==> config.mk <==
export PLATFORM = ihp-sg13g2
export DESIGN_NAME = alu_seq_flat
export DESIGN_NICKNAME = d
export VERILOG_FILES = /design/src/rtl/alu_seq_if.sv /design/src/rtl/alu_seq.sv /design/src/flat_wrapper.sv
export SDC_FILE = /design/constraint.sdc
export NUM_CORES = 1
export LEC_CHECK = 0
export ABC_AREA = 1
export BUFFER_PORTS_ARGS = -buffer_cell sg13g2_buf_2
export CAP_MARGIN = 15
export CORE_UTILIZATION = 56
export DETAILED_ROUTE_END_ITERATION = 7
export MAX_ROUTING_LAYER = Metal4
export PLACE_DENSITY_LB_ADDON = 0.1
export RECOVER_POWER = 100
export SETUP_SLACK_MARGIN = 0.2
export SLEW_MARGIN = 15
export SYNTH_ARGS = -nofsm -noshare
export SYNTH_HDL_FRONTEND = slang
export SYNTH_SLANG_ARGS = --single-unit
==> constraint.sdc <==
create_clock -name clk -period 5.15 [get_ports clk]
set_input_delay 1.03 -clock clk [delete_from_list [all_inputs] [get_ports clk]]
set_output_delay 1.03 -clock clk [all_outputs]
set_load 0.03 [all_outputs]
==> src/rtl/alu_seq_if.sv <==
// Execute-stage bus for the sequential ALU: operands and request in, registered result and flags out.
interface alu_seq_if #(
  parameter int WIDTH = 16
);
  logic             start;
  logic [2:0]       Op;
  logic             sign;
  logic [WIDTH-1:0] A;
  logic [WIDTH-1:0] B;
  logic             busy;
  logic             done;
  logic [WIDTH-1:0] Out;
  logic             Ofl;
  logic             zero;
  logic             div0;

  modport master (
    output start, Op, sign, A, B,
    input  busy, done, Out, Ofl, zero, div0
  );

  modport slave (
    input  start, Op, sign, A, B,
    output busy, done, Out, Ofl, zero, div0
  );
endinterface

==> src/rtl/alu_seq.sv <==
// Registered ALU: single-cycle ADD/SUB/AND/XOR plus iterative shift-add multiply and
// restoring divide, signed or unsigned, behind a start/busy/done handshake.
module alu_seq #(
  parameter int WIDTH = 16
) (
  input  logic       clk,
  input  logic       rst_n,
  alu_seq_if.slave   bus
);
  typedef enum logic [1:0] {IDLE, RUN, FIX} state_t;

  localparam logic [WIDTH-1:0] ONES = '1;
  localparam logic [WIDTH-1:0] LAST = WIDTH[WIDTH-1:0] - 1'b1;

  state_t             state_reg, state_next;
  logic [WIDTH-1:0]   cnt_reg, cnt_next;
  logic [1:0]         kind_reg, kind_next;
  logic               sgn_reg, sgn_next;
  logic               neg_q_reg, neg_q_next;
  logic               neg_r_reg, neg_r_next;
  logic [WIDTH-1:0]   b_mag_reg, b_mag_next;
  logic [2*WIDTH-1:0] acc_reg, acc_next;
  logic [WIDTH-1:0]   rem_reg, rem_next;
  logic [WIDTH-1:0]   out_reg, out_next;
  logic               ofl_reg, ofl_next;
  logic               div0_reg, div0_next;
  logic               done_reg, done_next;

  logic [WIDTH-1:0]   a_mag, b_mag;
  logic [WIDTH:0]     add_sum;
  logic [WIDTH-1:0]   sub_diff;
  logic [WIDTH:0]     mul_sum;
  logic [WIDTH:0]     div_shift;
  logic [WIDTH-1:0]   div_diff;
  logic               div_ge;
  logic [2*WIDTH-1:0] prod;
  logic [WIDTH-1:0]   quo, remr;

  always_comb begin
    a_mag    = (bus.sign && bus.A[WIDTH-1]) ? -bus.A : bus.A;
    b_mag    = (bus.sign && bus.B[WIDTH-1]) ? -bus.B : bus.B;
    add_sum  = {1'b0, bus.A} + {1'b0, bus.B};
    sub_diff = bus.A - bus.B;
    // Multiply: low half of acc holds the multiplier and is shifted out as the product grows in.
    mul_sum  = {1'b0, acc_reg[2*WIDTH-1:WIDTH]} + (acc_reg[0] ? {1'b0, b_mag_reg} : '0);
    // Divide: low half of acc holds dividend bits in, quotient bits out.
    div_shift = {rem_reg, acc_reg[WIDTH-1]};
    div_ge    = div_shift >= {1'b0, b_mag_reg};
    div_diff  = div_shift[WIDTH-1:0] - b_mag_reg;
    prod      = neg_q_reg ? -acc_reg : acc_reg;
    quo       = neg_q_reg ? -acc_reg[WIDTH-1:0] : acc_reg[WIDTH-1:0];
    remr      = neg_r_reg ? -rem_reg : rem_reg;
  end

  always_comb begin
    state_next = state_reg;
    cnt_next   = cnt_reg;
    kind_next  = kind_reg;
    sgn_next   = sgn_reg;
    neg_q_next = neg_q_reg;
    neg_r_next = neg_r_reg;
    b_mag_next = b_mag_reg;
    acc_next   = acc_reg;
    rem_next   = rem_reg;
    out_next   = out_reg;
    ofl_next   = ofl_reg;
    div0_next  = div0_reg;
    done_next  = 1'b0;
    case (state_reg)
      IDLE: begin
        if (bus.start) begin
          if (!bus.Op[2]) begin
            done_next = 1'b1;
            div0_next = 1'b0;
            ofl_next  = 1'b0;
            case (bus.Op[1:0])
              2'b00: begin
                out_next = add_sum[WIDTH-1:0];
                ofl_next = bus.sign ? ((bus.A[WIDTH-1] == bus.B[WIDTH-1]) &&
                                       (add_sum[WIDTH-1] != bus.A[WIDTH-1]))
                                    : add_sum[WIDTH];
              end
              2'b01: begin
                out_next = sub_diff;
                ofl_next = bus.sign ? ((bus.A[WIDTH-1] != bus.B[WIDTH-1]) &&
                                       (sub_diff[WIDTH-1] != bus.A[WIDTH-1]))
                                    : (bus.A < bus.B);
              end
              2'b10:   out_next = bus.A & bus.B;
              default: out_next = bus.A ^ bus.B;
            endcase
          end else if (bus.Op[1] && (bus.B == '0)) begin
            done_next = 1'b1;
            div0_next = 1'b1;
            ofl_next  = 1'b0;
            out_next  = bus.Op[0] ? bus.A : ONES;
          end else begin
            kind_next  = bus.Op[1:0];
            sgn_next   = bus.sign;
            neg_q_next = bus.sign & (bus.A[WIDTH-1] ^ bus.B[WIDTH-1]);
            neg_r_next = bus.sign & bus.A[WIDTH-1];
            b_mag_next = b_mag;
            acc_next   = {{WIDTH{1'b0}}, a_mag};
            rem_next   = '0;
            cnt_next   = '0;
            state_next = RUN;
          end
        end
      end
      RUN: begin
        if (kind_reg[1]) begin
          rem_next = div_ge ? div_diff : div_shift[WIDTH-1:0];
          acc_next = {acc_reg[2*WIDTH-1:WIDTH], acc_reg[WIDTH-2:0], div_ge};
        end else begin
          acc_next = {mul_sum, acc_reg[WIDTH-1:1]};
        end
        cnt_next = cnt_reg + 1'b1;
        if (cnt_reg == LAST) state_next = FIX;
      end
      FIX: begin
        done_next  = 1'b1;
        div0_next  = 1'b0;
        state_next = IDLE;
        case (kind_reg)
          2'b00: begin
            out_next = prod[WIDTH-1:0];
            ofl_next = sgn_reg ? (prod[2*WIDTH-1:WIDTH] != {WIDTH{prod[WIDTH-1]}})
                               : (prod[2*WIDTH-1:WIDTH] != '0);
          end
          2'b01: begin
            out_next = prod[2*WIDTH-1:WIDTH];
            ofl_next = 1'b0;
          end
          2'b10: begin
            out_next = quo;
            // Only most-negative / -1 yields a positive quotient with its MSB set.
            ofl_next = sgn_reg && !neg_q_reg && acc_reg[WIDTH-1];
          end
          default: begin
            out_next = remr;
            ofl_next = 1'b0;
          end
        endcase
      end
      default: state_next = IDLE;
    endcase
  end

  always_ff @(posedge clk or negedge rst_n) begin
    if (!rst_n) begin
      state_reg <= IDLE;
      cnt_reg   <= '0;
      kind_reg  <= '0;
      sgn_reg   <= 1'b0;
      neg_q_reg <= 1'b0;
      neg_r_reg <= 1'b0;
      b_mag_reg <= '0;
      acc_reg   <= '0;
      rem_reg   <= '0;
      out_reg   <= '0;
      ofl_reg   <= 1'b0;
      div0_reg  <= 1'b0;
      done_reg  <= 1'b0;
    end else begin
      state_reg <= state_next;
      cnt_reg   <= cnt_next;
      kind_reg  <= kind_next;
      sgn_reg   <= sgn_next;
      neg_q_reg <= neg_q_next;
      neg_r_reg <= neg_r_next;
      b_mag_reg <= b_mag_next;
      acc_reg   <= acc_next;
      rem_reg   <= rem_next;
      out_reg   <= out_next;
      ofl_reg   <= ofl_next;
      div0_reg  <= div0_next;
      done_reg  <= done_next;
    end
  end

  assign bus.busy = (state_reg != IDLE);
  assign bus.done = done_reg;
  assign bus.Out  = out_reg;
  assign bus.Ofl  = ofl_reg;
  assign bus.div0 = div0_reg;
  assign bus.zero = ~|out_reg;
endmodule

==> src/flat_wrapper.sv <==
// flat-port wrapper written by rule: the top's interface ports become plain ports
module alu_seq_flat 
#(
  parameter int WIDTH = 16
)
  (clk, rst_n, bus_start, bus_Op, bus_sign, bus_A, bus_B, bus_busy, bus_done, bus_Out, bus_Ofl, bus_zero, bus_div0);
  alu_seq_if #(.WIDTH(WIDTH)) bus_i ();
  input  logic clk;
  input  logic rst_n;
  input wire logic [$bits(bus_i.start)-1:0] bus_start;
  input wire logic [$bits(bus_i.Op)-1:0] bus_Op;
  input wire logic [$bits(bus_i.sign)-1:0] bus_sign;
  input wire logic [$bits(bus_i.A)-1:0] bus_A;
  input wire logic [$bits(bus_i.B)-1:0] bus_B;
  output wire logic [$bits(bus_i.busy)-1:0] bus_busy;
  output wire logic [$bits(bus_i.done)-1:0] bus_done;
  output wire logic [$bits(bus_i.Out)-1:0] bus_Out;
  output wire logic [$bits(bus_i.Ofl)-1:0] bus_Ofl;
  output wire logic [$bits(bus_i.zero)-1:0] bus_zero;
  output wire logic [$bits(bus_i.div0)-1:0] bus_div0;
  assign bus_i.start = bus_start;
  assign bus_i.Op = bus_Op;
  assign bus_i.sign = bus_sign;
  assign bus_i.A = bus_A;
  assign bus_i.B = bus_B;
  assign bus_busy = bus_i.busy;
  assign bus_done = bus_i.done;
  assign bus_Out = bus_i.Out;
  assign bus_Ofl = bus_i.Ofl;
  assign bus_zero = bus_i.zero;
  assign bus_div0 = bus_i.div0;
  alu_seq #(.WIDTH(WIDTH)) u_core (.clk(clk), .rst_n(rst_n), .bus(bus_i));
endmodule
==> out/summary.txt <==
Initial Utilization - 57.11%
WS Path Type - input pin to register
Worst VDD drop - 4.425 mV
Max Clock Freq - 0.2812 GHz
post-synthesis simple-gate area fraction - 36.52%
top cells by count, synth - nand2_1, inv_1, nand3_1, nor2_1, o21ai_1
routed wire length - 42.67 mm
post_cts resized - 0
dpl hpwl - 35.28 mm
Final setup viols - 0
Global Route Usage Sum - 17.72%
most used cell along the critical path - buf_1
DR pass1 iterations - 5
fin crit period - 3.557 ns
Die Wd - 211.8 um
PD cells - 257.9 nW/um2
FF-to-FF End - u_core.rem_reg[7]
failing checks - max-fanout violations
largest family of logic cells by synthesized area - simple AND/OR/NAND/NOR gates
syn nets - 1617
Yosys cell types - 33
root buffer selected by CTS - buf_8
Synth area leaders - dfrbpq_1, nand2_1, nand3_1, o21ai_1, inv_1
Area growth, synth to finish - 6.928%
fraction of layout cells with a size suffix above 1 - 4.452%
hold endpoint - u_core.bus.Out[3]
GP Congestion - 0.6617
Clk Latency, worst-skew pair - 0.30 ns
sequential share of the synthesized area - 29.69%
max reg flops - 32
worst path required time - 5.32 ns
Max-Cap Viols - 0
startpoint types - input pin
top-level I/O count - 60
clk sinks - 106
share of the synthesized area in the top cell type - 29.69%
Layout Skew - 0.008502 ns
CP top delay family - simple AND/OR/NAND/NOR gates
n_taps - 0
Hold Buf Count CTS - 0
Reg2Reg Depth - 25
pin count of the biggest net entering global routing - 17
FP Rows - 46
vias post-DR - 10636
worst hold path type - register to register
Max Slew Vio Count - 0
reg2reg setup slack - 2.23 ns
fin crit share - 69.06%
CP max stage delay - 0.20 ns
Top FF cell, synth - dfrbpq_1
Buf+Inv Stages, Crit Path - 8
slowest CP cell - buf_1
Post-Synthesis Cells - 1578
Inserted Clock Buffers - 17
Hold Slack - 0.3078 ns
cell with the most instances after synthesis - nand2_1
Synth area leader - dfrbpq_1
xor-xnor portion of the synthesized cell area - 4.896%
synthesis-stage register bit count - 106
setup tns final - 0 ns
relative slew slack - 78.61%
Critical Path, Cell by Cell - buf_1 -> inv_1 -> nand3_1 -> nand2b_1 -> nor3_1 -> nand3_1 -> nand2b_1 -> nor2_1 -> inv_1 -> nor3_1 -> nand2_1 -> nor3_1 -> inv_1 -> nor3_1 -> nand2_1 -> nand2_1 -> buf_1 -> buf_1 -> buf_1 -> buf_1 -> nand2_1 -> o21ai_1
drt wl/cell - 25.68 um
Worst-Margin Slew - 0.5363 ns
routed vias/inst - 6.400
leakage - 0.8087 uW
Synth Warn # - 1
first-pass GRT wire length - 66.74 mm
Final ANT Viol Nets - 0
Hold Vio Cnt, Final - 0
Post-CTS Setup Inserts - 0
chip height - 211.8 um
number of global-route vias before repair - 10288
mux share of post-synthesis cell area - 0%
Hold Startpoint - u_core.bus.Out[3]
worst hold stages - 2
CORE AREA - 30630 um2
worst path arrival time - 3.73 ns
Max FO, Critical Path - 8
H-tree levels - 4
Cell Area, Synth - 17490 um2
clk buf depth - 2
DRC - 0
DRT iter0 DRCs - 752
syn_area_per_cell - 11.09 um2
aggregate global routing overflow - 0
I/O Buffers - 59
initial antenna violation count - 0
CTS tree - built
Final #Nets - 1697
# diodes - 0
reg-to-reg startpoint - u_core.acc_reg[15]
status - complete, but fails checks
crit end category - register
RSZ-0062 raised after global routing - no
max-fanout violation count - 1
compound-gate portion of the synthesized area - 18.18%
clk slew on worst S/H paths - 0.03 ns
die area - 44840 um2
==> kinds of logic (layout without fill, tap and decap cells) <==
family,after synthesis,in the layout
AOI/OAI and AO/OA,326,326
xor gates and xnor gates,59,59
buffers and inverters,305,389
DFF,106,106
and+or+nand+nor,782,782
==> power by group <==
part	switching, uW	total [uW]	internal (uW)
combinational	1460	2230	772
clock	246	715	469
sequential	249	1880	1630
total	1950	4820	2870
==> cells in the final DEF (no fill, tap or decap), types with 11 or more instances in the layout <==
master,instances
nand2_1,330
inv_1,230
nand3_1,162
nor2_1,157
o21ai_1,156
dfrbpq_1,106
buf_1,105
a21oi_1,93
xnor2_1,48
a22oi_1,45
buf_2,36
nor3_1,33
nand2b_1,22
nand3b_1,20
a21o_1,17
buf_16,16
nor2b_1,13
nand4_1,12
a221oi_1,12
xor2_1,11
==> worst max path at each step <==
stage | startpoint | slack, ns | cells past startpoint | end
2_1_floorplan | bus_B[2] | 2.17 | 20 | u_core.bus.Out[4]
3_3_place_gp | bus_B[1] | 1.47 | 22 | u_core.cnt_reg[7]
3_5_place_dp | bus_B[1] | 1.39 | 22 | u_core.cnt_reg[10]
4_1_cts | bus_B[1] | 1.72 | 22 | u_core.cnt_reg[10]
5_1_grt | bus_B[1] | 1.35 | 22 | u_core.cnt_reg[8]
6_report | bus_B[1] | 1.59 | 22 | u_core.cnt_reg[10]
==> metal layers <==
| metal | track usage (%) | wire length (um) |
|---|---|---|
| Metal5 | - | 0 |
| Metal4 | 0.8304 | 3018 |
| Metal3 | 20.72 | 19470 |
| Metal2 | 30.72 | 20180 |
==> area by class of cell <==
class                   count  area, um2
flip-flops and latches    106       5193
clock buffers              17      749.3
multi-input cells        1167      10420
repair buffers            141       1089
fillers                  1785      11920
clock inverters             6      32.66
inverters                 225       1227
==> worst reg2reg max path, delay by kind of cell, from the launching register on <==
family | cells | stage delay (ns)
AOI/OAI and AO/OA | 2 | 0.13
and+or+nand+nor | 20 | 1.76
buffers and inverters | 3 | 0.65
DFF | 1 | 0.26
==> through the flow <==
stage / setup slack [ns] / power, uW / std cells / area, um2 / util, %
after global routing: 1.355 / 5159 / 1662 / 18710 / 61.07
after floorplan: 2.171 / 3457 / 1578 / 17490 / -
final: 1.593 / 4824 / 1662 / 18710 / 61.07
after global placement: 1.472 / 4049 / 1639 / 17980 / 58.70
after detailed placement: 1.385 / 4092 / 1639 / 17980 / 58.70
after CTS: 1.716 / 4817 / 1662 / 18760 / 61.25
Note: power is estimated with default switching activity, not from simulation.
